### src/rtl/present_pool_ctrl.sv
// rtl/present_pool_ctrl.sv - falling-present slot pool: allocate, time, collect and report slots
// Optional build macro PRESENT_BLINK_EN makes a slot blink once its remaining lifetime drops to BLINK_SEC.
module present_pool_ctrl #(
    parameter int NUM_SLOTS = 3,
    parameter int TYPE_W    = 2,
    parameter int LIFE_SEC  = 10,
    parameter int TIMER_W   = 4,
    parameter int BLINK_SEC = 3
) (
    input  logic                 clk,
    input  logic                 resetN,
    input  logic                 drop_req,
    input  logic [TYPE_W-1:0]    drop_type,
    input  logic                 sec_tick,
    input  logic [NUM_SLOTS-1:0] col_player,
    input  logic [NUM_SLOTS-1:0] col_rope,
    output logic [NUM_SLOTS-1:0] slot_visible,
    output logic [NUM_SLOTS-1:0] slot_run,
    output logic                 drop_ack,
    output logic [2:0]           drop_slot,
    output logic                 pool_full,
    output logic                 collect_valid,
    output logic [TYPE_W-1:0]    collect_type,
    output logic [2:0]           collect_slot,
    output logic                 expire_pulse,
    output logic                 col_any
);

    typedef enum logic [1:0] {S_IDLE, S_ACTIVE, S_PENDING} slot_state_t;

    slot_state_t         r_state    [NUM_SLOTS];
    slot_state_t         w_state_nx [NUM_SLOTS];
    logic [TIMER_W-1:0]  r_timer    [NUM_SLOTS];
    logic [TIMER_W-1:0]  w_timer_nx [NUM_SLOTS];
    logic [TYPE_W-1:0]   r_type     [NUM_SLOTS];
    logic [TYPE_W-1:0]   w_type_nx  [NUM_SLOTS];

    logic [NUM_SLOTS-1:0] w_hit;
    logic [NUM_SLOTS-1:0] w_expire;
    logic [NUM_SLOTS-1:0] w_active_nx;
    logic [NUM_SLOTS-1:0] w_vis_nx;
    logic                 w_full_nx;
    logic                 w_alloc;
    logic [2:0]           w_alloc_idx;
    logic                 w_pend_any;
    logic [2:0]           w_pend_idx;

    assign w_hit   = col_player | col_rope;
    assign col_any = |w_hit;

    // Descending scan so the lowest matching index is the one left standing.
    always_comb begin
        w_alloc     = 1'b0;
        w_alloc_idx = '0;
        w_pend_any  = 1'b0;
        w_pend_idx  = '0;
        for (int i = NUM_SLOTS - 1; i >= 0; i--) begin
            if (r_state[i] == S_IDLE) begin
                w_alloc     = drop_req;
                w_alloc_idx = 3'(i);
            end
            if (r_state[i] == S_PENDING) begin
                w_pend_any = 1'b1;
                w_pend_idx = 3'(i);
            end
        end
    end

    always_ff @(posedge clk or negedge resetN) begin
        if (!resetN) begin
            for (int i = 0; i < NUM_SLOTS; i++) begin
                r_state[i] <= S_IDLE;
                r_timer[i] <= TIMER_W'(LIFE_SEC);
                r_type[i]  <= '0;
            end
        end else begin
            for (int i = 0; i < NUM_SLOTS; i++) begin
                r_state[i] <= w_state_nx[i];
                r_timer[i] <= w_timer_nx[i];
                r_type[i]  <= w_type_nx[i];
            end
        end
    end

    // A collision outranks a same-cycle expiry so the present is still collected.
    always_comb begin
        w_expire = '0;
        for (int i = 0; i < NUM_SLOTS; i++) begin
            w_state_nx[i] = r_state[i];
            w_timer_nx[i] = r_timer[i];
            w_type_nx[i]  = r_type[i];
            case (r_state[i])
                S_IDLE: begin
                    if (w_alloc && (w_alloc_idx == 3'(i))) begin
                        w_state_nx[i] = S_ACTIVE;
                        w_timer_nx[i] = TIMER_W'(LIFE_SEC);
                        w_type_nx[i]  = drop_type;
                    end
                end
                S_ACTIVE: begin
                    if (w_hit[i]) begin
                        w_state_nx[i] = S_PENDING;
                    end else if (sec_tick) begin
                        if (r_timer[i] == TIMER_W'(1)) begin
                            w_state_nx[i] = S_IDLE;
                            w_expire[i]   = 1'b1;
                        end else begin
                            w_timer_nx[i] = r_timer[i] - TIMER_W'(1);
                        end
                    end
                end
                S_PENDING: begin
                    if (w_pend_idx == 3'(i)) begin
                        w_state_nx[i] = S_IDLE;
                    end
                end
                default: w_state_nx[i] = S_IDLE;
            endcase
        end
    end

    always_comb begin
        w_full_nx   = 1'b1;
        w_active_nx = '0;
        for (int i = 0; i < NUM_SLOTS; i++) begin
            w_active_nx[i] = (w_state_nx[i] == S_ACTIVE);
            if (w_state_nx[i] == S_IDLE) begin
                w_full_nx = 1'b0;
            end
        end
    end

`ifdef PRESENT_BLINK_EN
    logic [NUM_SLOTS-1:0] r_blink;
    logic [NUM_SLOTS-1:0] w_blink_nx;

    always_comb begin
        w_blink_nx = r_blink;
        for (int i = 0; i < NUM_SLOTS; i++) begin
            if ((r_state[i] == S_IDLE) && (w_state_nx[i] == S_ACTIVE)) begin
                w_blink_nx[i] = 1'b1;
            end else if ((r_state[i] == S_ACTIVE) && sec_tick &&
                         (r_timer[i] <= TIMER_W'(BLINK_SEC))) begin
                w_blink_nx[i] = ~r_blink[i];
            end
        end
    end

    always_ff @(posedge clk or negedge resetN) begin
        if (!resetN) begin
            r_blink <= '1;
        end else begin
            r_blink <= w_blink_nx;
        end
    end

    assign w_vis_nx = w_active_nx & w_blink_nx;
`else
    assign w_vis_nx = w_active_nx;
`endif

    always_ff @(posedge clk or negedge resetN) begin
        if (!resetN) begin
            slot_visible  <= '0;
            slot_run      <= '0;
            drop_ack      <= 1'b0;
            drop_slot     <= '0;
            pool_full     <= 1'b0;
            collect_valid <= 1'b0;
            collect_type  <= '0;
            collect_slot  <= '0;
            expire_pulse  <= 1'b0;
        end else begin
            slot_visible  <= w_vis_nx;
            slot_run      <= w_active_nx;
            drop_ack      <= w_alloc;
            drop_slot     <= w_alloc_idx;
            pool_full     <= w_full_nx;
            collect_valid <= w_pend_any;
            collect_type  <= r_type[w_pend_idx];
            collect_slot  <= w_pend_idx;
            expire_pulse  <= |w_expire;
        end
    end

endmodule

### config.mk
export PLATFORM = asap7
export DESIGN_NAME = present_pool_ctrl
export DESIGN_NICKNAME = d
export VERILOG_FILES = /design/src/rtl/present_pool_ctrl.sv
export SDC_FILE = /design/constraint.sdc
export NUM_CORES = 1
export LEC_CHECK = 0
export BUFFER_PORTS_ARGS = -buffer_cell BUFx4_ASAP7_75t_R
export CAP_MARGIN = 20
export CORE_ASPECT_RATIO = 0.5
export CORE_MARGIN = 1
export CORE_UTILIZATION = 50
export CORNER = BC
export DETAILED_ROUTE_END_ITERATION = 12
export PLACE_DENSITY = 0.76
export SLEW_MARGIN = 40
export SYNTH_ARGS = -nofsm -noshare
export SYNTH_HDL_FRONTEND = slang
export SYNTH_SLANG_ARGS = --single-unit
### constraint.sdc
# times in ps, capacitances in fF
create_clock -name clk -period 211 [get_ports clk]
set_input_delay 21.1 -clock clk [delete_from_list [all_inputs] [get_ports clk]]
set_output_delay 21.1 -clock clk [all_outputs]
set_load 5 [all_outputs]
Word level (Yosys, flattened, before mapping). Cells that the tools add are included. Widths: inputs -> output; s select.

Eq/ne operators: 28. Add/sub/neg operators: 3. Reductions and logical operators: 22. Shift operators: 0. Bitwise operators: 2. Divide/modulo/power cells: 0. Magnitude comparators: 1. Muxes and demuxes: 63. $mul: 0.

Operators with widths (count): $mux 4 (12); $mux 2 (20); $pmux 4 s2 (3); $mux 1 (21); $ne 2x2->1 const B (9); $pmux 2 s3 (3); $reduce_and 5->1 (3); $eq 2x1->1 const B (6); $eq 4x1->1 const B (3); $logic_not 2->1 (6); $sub 4x1->4 const B (3); $mux 3 (3); $eq 2x2->1 const B (3); $eq 3x1->1 const B (2); $eq 3x2->1 const B (2); $logic_not 3->1 (2); $ne 2x1->1 const B (3); $reduce_and 2->1 (3); $reduce_bool 2->1 (3); $reduce_or 3->1 (2); $bmux 2 s2 (1); $ge 4x3->1 const B (1); $not 3->4 (1); $logic_and 1x1->1 (3); $or 3x3->3 (1).

Input port bits: 12. Word-level logic and storage cells: 136. Output and inout bits: 19. Bits in writable memories: 0. Latch bits: 0. Register bits after elaboration: 39. Memories: 0. Memory bits (read-only): 0.

Longest topological paths before layout. Gate-level depths: netlist (run 1).

Word-level depth: 12. Mapped depth: 7. Gate-level depth less buffers: 5.

Worst setup path after synthesis (run 1). Ideal clock, no wire load.

Kind: register to register. Start point: register slot_run[0] (netlist name). End point: register pool_full. Setup time: 14.8 ps. Cell stages (with the launch flop): 7. Data required time: 196.2 ps. Buffers on the path: 1. Period minus slack after synthesis: 176.7 ps. Slack: 34.3 ps. Data arrival time: 162.0 ps. Path through: DFFASRHQNx1 AOI22x1 AND4x2 BUFx6f AO21x2 OR2x2 OA211x2.

RTL lines: end signal: assignment (line 178) `pool_full <= w_full_nx;`; end: declaration (line 21) `output logic pool_full,`.

Final worst setup path (run 1).
Start point: register r_state[3] (netlist name). End point: register pool_full.

Word-level cells in the longest chain between the ends: 11. Elaborated cells on any way between the ends: 36. Classes of those cells: eq/ne (6); mux (21); reduce/logical (9).

RTL lines: start: declaration (line 31) `slot_state_t r_state [NUM_SLOTS];`; start signal: indexed assignment (line 78) `r_state[i] <= w_state_nx[i];`; $logic_not 2->1 (line 58, 92); $mux 2 (line 58) `if (r_state[i] == S_IDLE) begin`; $mux 3 (line 58); $logic_not 3->1 (line 94) `if (w_alloc && (w_alloc_idx == 3'(i))) begin`; $logic_and 1x1->1 (line 94); $mux 2 (line 94); $pmux 2 s3 (line 92) `case (r_state[i])`; $logic_not 2->1 (line 127) `if (w_state_nx[i] == S_IDLE) begin`; $mux 1 (2 in series) (line 127); $mux 1 (*) (line 127); net w_full_nx (line 42) `logic w_full_nx;`.

The timed path passes the listed nets; every way through them passes the cells marked *. A chain may end at the register's enable or synchronous reset.

==> impl_metrics.py, run 1 <==
metrics = {
    "run_status": {
        "outcome": "finished, violations left",
        "failed_checks": "hold timing",
    },
    "synthesis": {
        "synth-compound-area-share_pct": 18.7,
        "synth_simple_gate_area_share_pct": 20.9,
        "synth-main-ff-cell": "DFFASRHQNx1_ASAP7_75t_R",
        "synth_adder_area_share_pct": 0,
        "synth.ff_latch_count": 34,
        "synthesis.area_per_instance_um2": 0.137,
        "synth.most_common_cell": "DFFASRHQNx1_ASAP7_75t_R",
        "main_combinational_cell_family_by_area_after_synthesis": "simple AND/OR/NAND/NOR gates",
        "synth_sequential_area_ratio_pct": 49.1,
        "synthCells": 191,
        "async_flop_share_pct": 100,
        "syn_area_um2": 26.2,
        "post_synth_xor_area_fraction_pct": 0,
        "netlist.area_leader.share_pct": 49.1,
        "synthTopCellsByArea": "DFFASRHQNx1_ASAP7_75t_R, AO21x1_ASAP7_75t_R, INVx1_ASAP7_75t_R",
        "ys_top_cells_by_count": "DFFASRHQNx1_ASAP7_75t_R, INVx1_ASAP7_75t_R, AO21x1_ASAP7_75t_R",
        "ys_types": 31,
        "synth_warnings": 1,
        "synth_area_leader_cell": "DFFASRHQNx1_ASAP7_75t_R",
    },
    "cts": {
        "insertion_delay_ps": 39,
        "cts_made_buffers": 5,
        "cts_tree": "built",
        "clock-root-buffer": "BUFx2_ASAP7_75t_R",
        "htreeDepth": 2,
        "clock_path_buffers": 2,
        "clk_pin_slew_worst_paths_ps": 26,
        "cts_post_setup_buffers_inserted": 0,
        "tritoncts_num_sinks": 34,
    },
    "pwr": {
        "share_clk_of_total_power_pct": 14.2,
        "p_leak_nw": 15.3,
        "cell_int_power_mw": 0.550,
        "combPwrFrac_pct": 44.1,
        "powerDensity_nw_per_um2": 29800,
        "peakVddDrop_uv": 11200,
        "switching_power_mw": 0.388,
        "switching_fraction_pct": 41.3,
        "power.share.sequential_pct": 41.7,
    },
    "final_layout": {
        "layout.nets": 264,
        "syn2layout_area_growth_pct": 19.7,
        "final_cells": 289,
        "utilization_pct": 63.3,
        "share_of_final_layout_standard_cells_stronger_than_drive_strength_1_pct": 26.5,
        "antenna_cells": 0,
    },
    "timing": {
        "tightest_slew_ps": 70.7,
        "final_count_of_hold_timing_violations": 1,
        "fmax_mhz": 5200,
        "final_min_period_over_clock_period_pct": 91.1,
        "grt_setup_unrepaired": "false",
        "setup-violations-final": 0,
        "final.setup.worst_slack_ps": 18.8,
        "timing.max_slew.rel_slack_pct": 77.9,
        "clock_skew_ps": 3.29,
        "hold-worst-slack_ps": -0.0157,
        "finalWorstPathRequiredPeriod_ps": 192,
        "fin_setup_tns_ps": 0,
        "timing.final.max_slew_violations": 0,
    },
    "grt": {
        "track_usage_pct": 6.95,
        "groute.layer.m3.usage_pct": 13.0,
        "global_route.usage.m4_pct": 3.09,
        "wire_length_of_the_first_global_routing_pass_um": 774,
        "grt.busiest_layer": "M2",
        "via_count_of_the_first_global_routing_pass": 1713,
        "gr-usage-m2_pct": 15.9,
        "grt_max_degree": 35,
        "grt_overflow": 0,
    },
    "critical_path": {
        "critPathTopFamily": "flip-flops",
        "worst_path_cell_chain": "AOI22x1 -> AND4x2 -> AO21x2 -> OR2x2 -> OA211x2",
        "timing.setup.critical_path_class": "reg -> reg",
        "critPathLaunch": "r_state[3]",
        "timing.critical_path.buf_inv": 0,
        "worstPathMaxFanout": 8,
        "cp_data_arrival_time_ps": 219,
        "worstSetupEndpointType": "flop",
        "max_stage_delay_ps": 63,
        "timing.rr.start": "r_state[3]",
        "critPathSlowestCell": "DFFASRHQNx1_ASAP7_75t_R",
        "timing.critical_path.from_type": "flop",
        "worstPathRequired_ps": 238,
    },
    "route": {
        "vias": 1904,
        "remaining_drc_errors": 0,
        "drtIter0Drc": 68,
        "wl_per_cell_um": 1.61,
        "drt_first_pass_iters": 3,
        "via_per_inst": 6.59,
        "detail_route.wirelength_um": 465,
        "drtAntennaViolNets": 0,
    },
    "die": {
        "die_w_um": 12.2,
        "initial_utilization_pct": 52.9,
        "core-area_um2": 49.6,
        "design.die.area_um2": 87.2,
        "std_cell_rows": 18,
        "ioPinCount": 31,
        "height_of_the_chip_um": 7.12,
    },
    "place": {
        "global_placer_s_final_weighted_congestion": 0.533,
        "placement.io_buffers": 28,
        "detailedPlace.worstSlack_ps": 23.3,
        "hpwl_um": 359,
        "placed_cells": 277,
    },
    "worst_hold_path": {
        "worstHoldPathType": "in -> async",
    },
    "flow_run": {
        "drv_cap": 0,
    },
}
==> flip-flops by register name, indices dropped and copies added, names as in the netlist, 2 cells and up <==
register / count
r_type: 6
r_timer: 12
collect_slot: 2
slot_run: 3
r_state: 3
collect_type: 2
drop_slot: 2
==> per-layer routing <==
metal / part of all wire (%) / wire length (um)
M3: 47 / 218
M6: 0 / 0
M7: 0 / 0
M5: 3.9 / 18
M2: 38 / 178
M4: 11 / 49
==> power groups by stage <==
stage | clock (mW) | combinational [mW] | sequential, mW
floorplan | 0 | 0.357 | 0.378
global placement | 0 | 0.408 | 0.396
detailed placement | 0 | 0.413 | 0.398
CTS | 0.135 | 0.416 | 0.390
global route | 0.142 | 0.433 | 0.396
finish | 0.133 | 0.414 | 0.391
==> cell usage in the layout, fill, tap and decap left out, types with 2 or more instances in the layout <==
cell type	count
DFFASRHQNx1_ASAP7_75t_R	34
TIEHIx1_ASAP7_75t_R	34
INVx1_ASAP7_75t_R	32
BUFx4_ASAP7_75t_R	28
AO21x1_ASAP7_75t_R	19
AND3x1_ASAP7_75t_R	11
NOR2x1_ASAP7_75t_R	11
NAND2x1_ASAP7_75t_R	10
BUFx2_ASAP7_75t_R	9
OR3x1_ASAP7_75t_R	8
OA21x2_ASAP7_75t_R	6
OA211x2_ASAP7_75t_R	6
OR2x2_ASAP7_75t_R	5
AND4x1_ASAP7_75t_R	5
OAI21x1_ASAP7_75t_R	5
OR4x1_ASAP7_75t_R	4
INVx2_ASAP7_75t_R	3
AOI21x1_ASAP7_75t_R	3
AND4x2_ASAP7_75t_R	2
AND2x2_ASAP7_75t_R	2
OAI22x1_ASAP7_75t_R	2
TIELOx1_ASAP7_75t_R	2
INVx4_ASAP7_75t_R	2
BUFx3_ASAP7_75t_R	2
==> final cells by class <==
cell class | instances | area [um^2]
timing repair buffer | 34 | 3.32
multi-input combinational | 106 | 10.4
clock buffer | 5 | 0.365
tap | 36 | 1.05
inverter | 35 | 1.57
sequential | 34 | 12.9
fill | 287 | 18.2
tie | 36 | 1.57
clock inverter | 3 | 0.248
==> kinds of logic (layout without fill, tap and decap cells) <==
| group | count (synthesis) | count (layout) |
|---|---|---|
| other | 2 | 36 |
| AO/OA/AOI/OAI | 46 | 46 |
| flip-flops | 34 | 34 |
| buffers and inverters | 49 | 77 |
| AND/OR/NAND/NOR | 60 | 60 |
==> final timing paths <==
check	end	cells after the start	slack, ps
worst max-delay path	pool_full	5	19
worst min-delay path	r_timer[10]	2	-0.02
worst max register to register	pool_full	5	19
worst min register to register	r_timer[7]	1	43
max in group asynchronous	r_timer[7]	2	172
min in group clk	drop_ack	4	9
==> metrics by stage <==
stage          cell area [um^2]  power, mW
3_5_place_dp               30.5      0.810
2_1_floorplan              27.7      0.736
5_1_grt                    31.4      0.971
6_report                   31.4      0.938
4_1_cts                    31.4      0.941
3_3_place_gp               30.5      0.804
==> repair_timing <==
item | CTS | global route
setup endpoints to repair | 0 | 0
hold buffers | 4 | 0
gates resized for setup | 0 | 0
endpoints found under the hold margin | 41 | 0
==> worst register-to-register path: stages (launching register included) <==
cell                     delay (ps)
DFFASRHQNx1_ASAP7_75t_R          63
AOI22x1_ASAP7_75t_R              26
AND4x2_ASAP7_75t_R               40
AO21x2_ASAP7_75t_R               18
OR2x2_ASAP7_75t_R                14
OA211x2_ASAP7_75t_R              19
Note: power is estimated with default switching activity, not from simulation.
==> run 2: changes to the inputs <==
--- a/config.mk
+++ b/config.mk
@@ -12,7 +12,7 @@
 export CORE_UTILIZATION = 50
 export CORNER = BC
 export DETAILED_ROUTE_END_ITERATION = 12
-export PLACE_DENSITY = 0.76
+export PLACE_DENSITY = 0.79
 export SLEW_MARGIN = 40
 export SYNTH_ARGS = -nofsm -noshare
 export SYNTH_HDL_FRONTEND = slang
==> constraint.sdc (replaced) <==
# times in ps, capacitances in fF
create_clock -name clk -period 165 [get_ports clk]
set_input_delay 16.5 -clock clk [delete_from_list [all_inputs] [get_ports clk]]
set_output_delay 16.5 -clock clk [all_outputs]
set_load 5 [all_outputs]
==> impl_metrics.py, run 2 (synthesis results as in run 1) <==
metrics = {
    "run_status": {
        "outcome": "finished, violations left",
        "failed_checks": "setup timing",
    },
    "critical_path": {
        "cp_data_arrival_time_ps": 198,
        "worstSetupEndpointType": "flop",
        "worst_r2r_path_depth": 5,
        "worstPathRequired_ps": 191,
        "worstPathMaxFanout": 6,
        "critPathLaunch": "slot_run[0]",
        "timing.reg2reg.setup_slack_ps": -7,
        "timing.critical_path.from_type": "flop",
        "timing.rr.start": "slot_run[0]",
        "timing.setup.critical_path_class": "reg -> reg",
    },
    "timing": {
        "timing.max_slew.rel_slack_pct": 68.8,
        "finalWorstPathRequiredPeriod_ps": 172,
        "final_min_period_over_clock_period_pct": 104,
        "clock_skew_ps": 3.86,
        "final.setup.worst_slack_ps": -6.80,
        "fin_setup_tns_ps": -17.9,
        "grt_setup_unrepaired": "true",
        "final_count_of_hold_timing_violations": 0,
        "tightest_slew_ps": 99.7,
        "timing.final.max_slew_violations": 0,
        "setup-violations-final": 5,
        "fmax_mhz": 5820,
    },
    "cts": {
        "cts_made_buffers": 5,
        "clock-root-buffer": "BUFx2_ASAP7_75t_R",
        "htreeDepth": 2,
        "insertion_delay_ps": 39,
        "tritoncts_num_sinks": 34,
        "clock_path_buffers": 2,
        "cts_tree": "built",
        "clk_pin_slew_worst_paths_ps": 25,
    },
    "route": {
        "via_per_inst": 6.28,
        "drtIter0Drc": 18,
        "vias": 2021,
        "drt_first_pass_iters": 3,
        "remaining_drc_errors": 0,
        "detail_route.wirelength_um": 503,
        "wl_per_cell_um": 1.56,
        "drtAntennaViolNets": 0,
    },
    "place": {
        "placed_cells": 302,
        "hpwl_um": 377,
        "placement.io_buffers": 28,
        "global_placer_s_final_weighted_congestion": 0.572,
        "detailedPlace.worstSlack_ps": -4.87,
        "dpl-instance-area_um2": 32.8,
    },
    "final_layout": {
        "layout.nets": 297,
        "top_regs": "r_timer (12), r_type (6)",
        "share_of_final_layout_standard_cells_stronger_than_drive_strength_1_pct": 36.7,
        "final_design_area_no_fill_um2": 34.9,
        "largest_register": "r_timer",
        "most-common-layout-cells": "DFFASRHQNx1_ASAP7_75t_R, TIEHIx1_ASAP7_75t_R, INVx1_ASAP7_75t_R",
        "largest_register_ff_count": 12,
        "syn2layout_area_growth_pct": 32.9,
        "final_cells": 322,
        "antenna_cells": 0,
    },
    "grt": {
        "track_usage_pct": 7.71,
        "groute.layer.m3.usage_pct": 15.1,
        "via_count_of_the_first_global_routing_pass": 1909,
        "wire_length_of_the_first_global_routing_pass_um": 852,
        "gr-usage-m2_pct": 17.6,
        "grt.busiest_layer": "M2",
        "global_route.usage.m4_pct": 2.35,
        "grt_max_degree": 29,
        "grt_overflow": 0,
    },
    "die": {
        "std_cell_rows": 18,
        "die_w_um": 12.2,
        "design.die.area_um2": 87.2,
        "ioPinCount": 31,
        "initial_utilization_pct": 52.9,
        "core-area_um2": 49.6,
        "height_of_the_chip_um": 7.12,
    },
    "worst_hold_path": {
        "worstHoldPathType": "in -> reg",
        "hold_path_startpoint": "drop_req",
        "whs_path_depth": 4,
    },
    "pwr": {
        "p_leak_nw": 19.4,
        "peakVddDrop_uv": 15800,
        "powerDensity_nw_per_um2": 38100,
    },
    "flow_run": {
        "drv_cap": 0,
    },
}
==> run 2: final timing paths <==
| kind | to |
|---|---|
| setup / recovery | pool_full |
| setup reg to reg | pool_full |
| hold / removal | drop_ack |
| min in group asynchronous | r_timer[11] |
| max in group asynchronous | r_timer[4] |
| hold reg to reg | r_timer[3] |
==> run 2: final cells by class <==
| type | count | area (um^2) |
|---|---|---|
| Multi-Input combinational cell | 106 | 10.6 |
| Tap cell | 36 | 1.05 |
| Timing Repair Buffer | 67 | 6.63 |
| Fill cell | 263 | 14.7 |
| Clock buffer | 5 | 0.365 |
| Clock inverter | 3 | 0.248 |
| Tie cell | 36 | 1.57 |
| Sequential cell | 34 | 12.9 |
| Inverter | 35 | 1.57 |
==> run 2: what timing repair did <==
item                                   in CTS  in global routing
pin swaps                                   6                  6
hold buffers                                7                  0
gates resized for setup                    10                  5
setup endpoints to repair                  12                 19
setup buffers                               3                  2
endpoints found under the hold margin      41                  0
==> run 2: stage by stage <==
step / utilization (%) / total power, mW / hold slack, ps
detailed placement: 66.1 / 1.12 / 29.2
floorplan: - / 0.941 / -9.29
global placement: 66.1 / 1.11 / 28.8
CTS: 69.6 / 1.31 / 4.51
global route: 70.3 / 1.38 / 2.30
finish: 70.3 / 1.33 / 4.57
==> run 2: layer usage <==
metal	wire length, um	share of wire [%]
M2	193	38
M3	237	47
M4	52	10
M5	19	3.8
M6	0	0
M7	0	0
==> run 2: critical path, stage by stage, from the launching register on <==
cell	delay, ps
DFFASRHQNx1_ASAP7_75t_R	61
AOI22x1_ASAP7_75t_R	17
AND4x2_ASAP7_75t_R	33
AO21x2_ASAP7_75t_R	16
OR2x2_ASAP7_75t_R	13
OA211x2_ASAP7_75t_R	19
==> run 2: power breakdown <==
group,switching (mW),internal (mW),total (mW)
combinational,0.326,0.351,0.677
sequential,0.0827,0.400,0.483
clock,0.118,0.0523,0.170
total,0.527,0.803,1.33
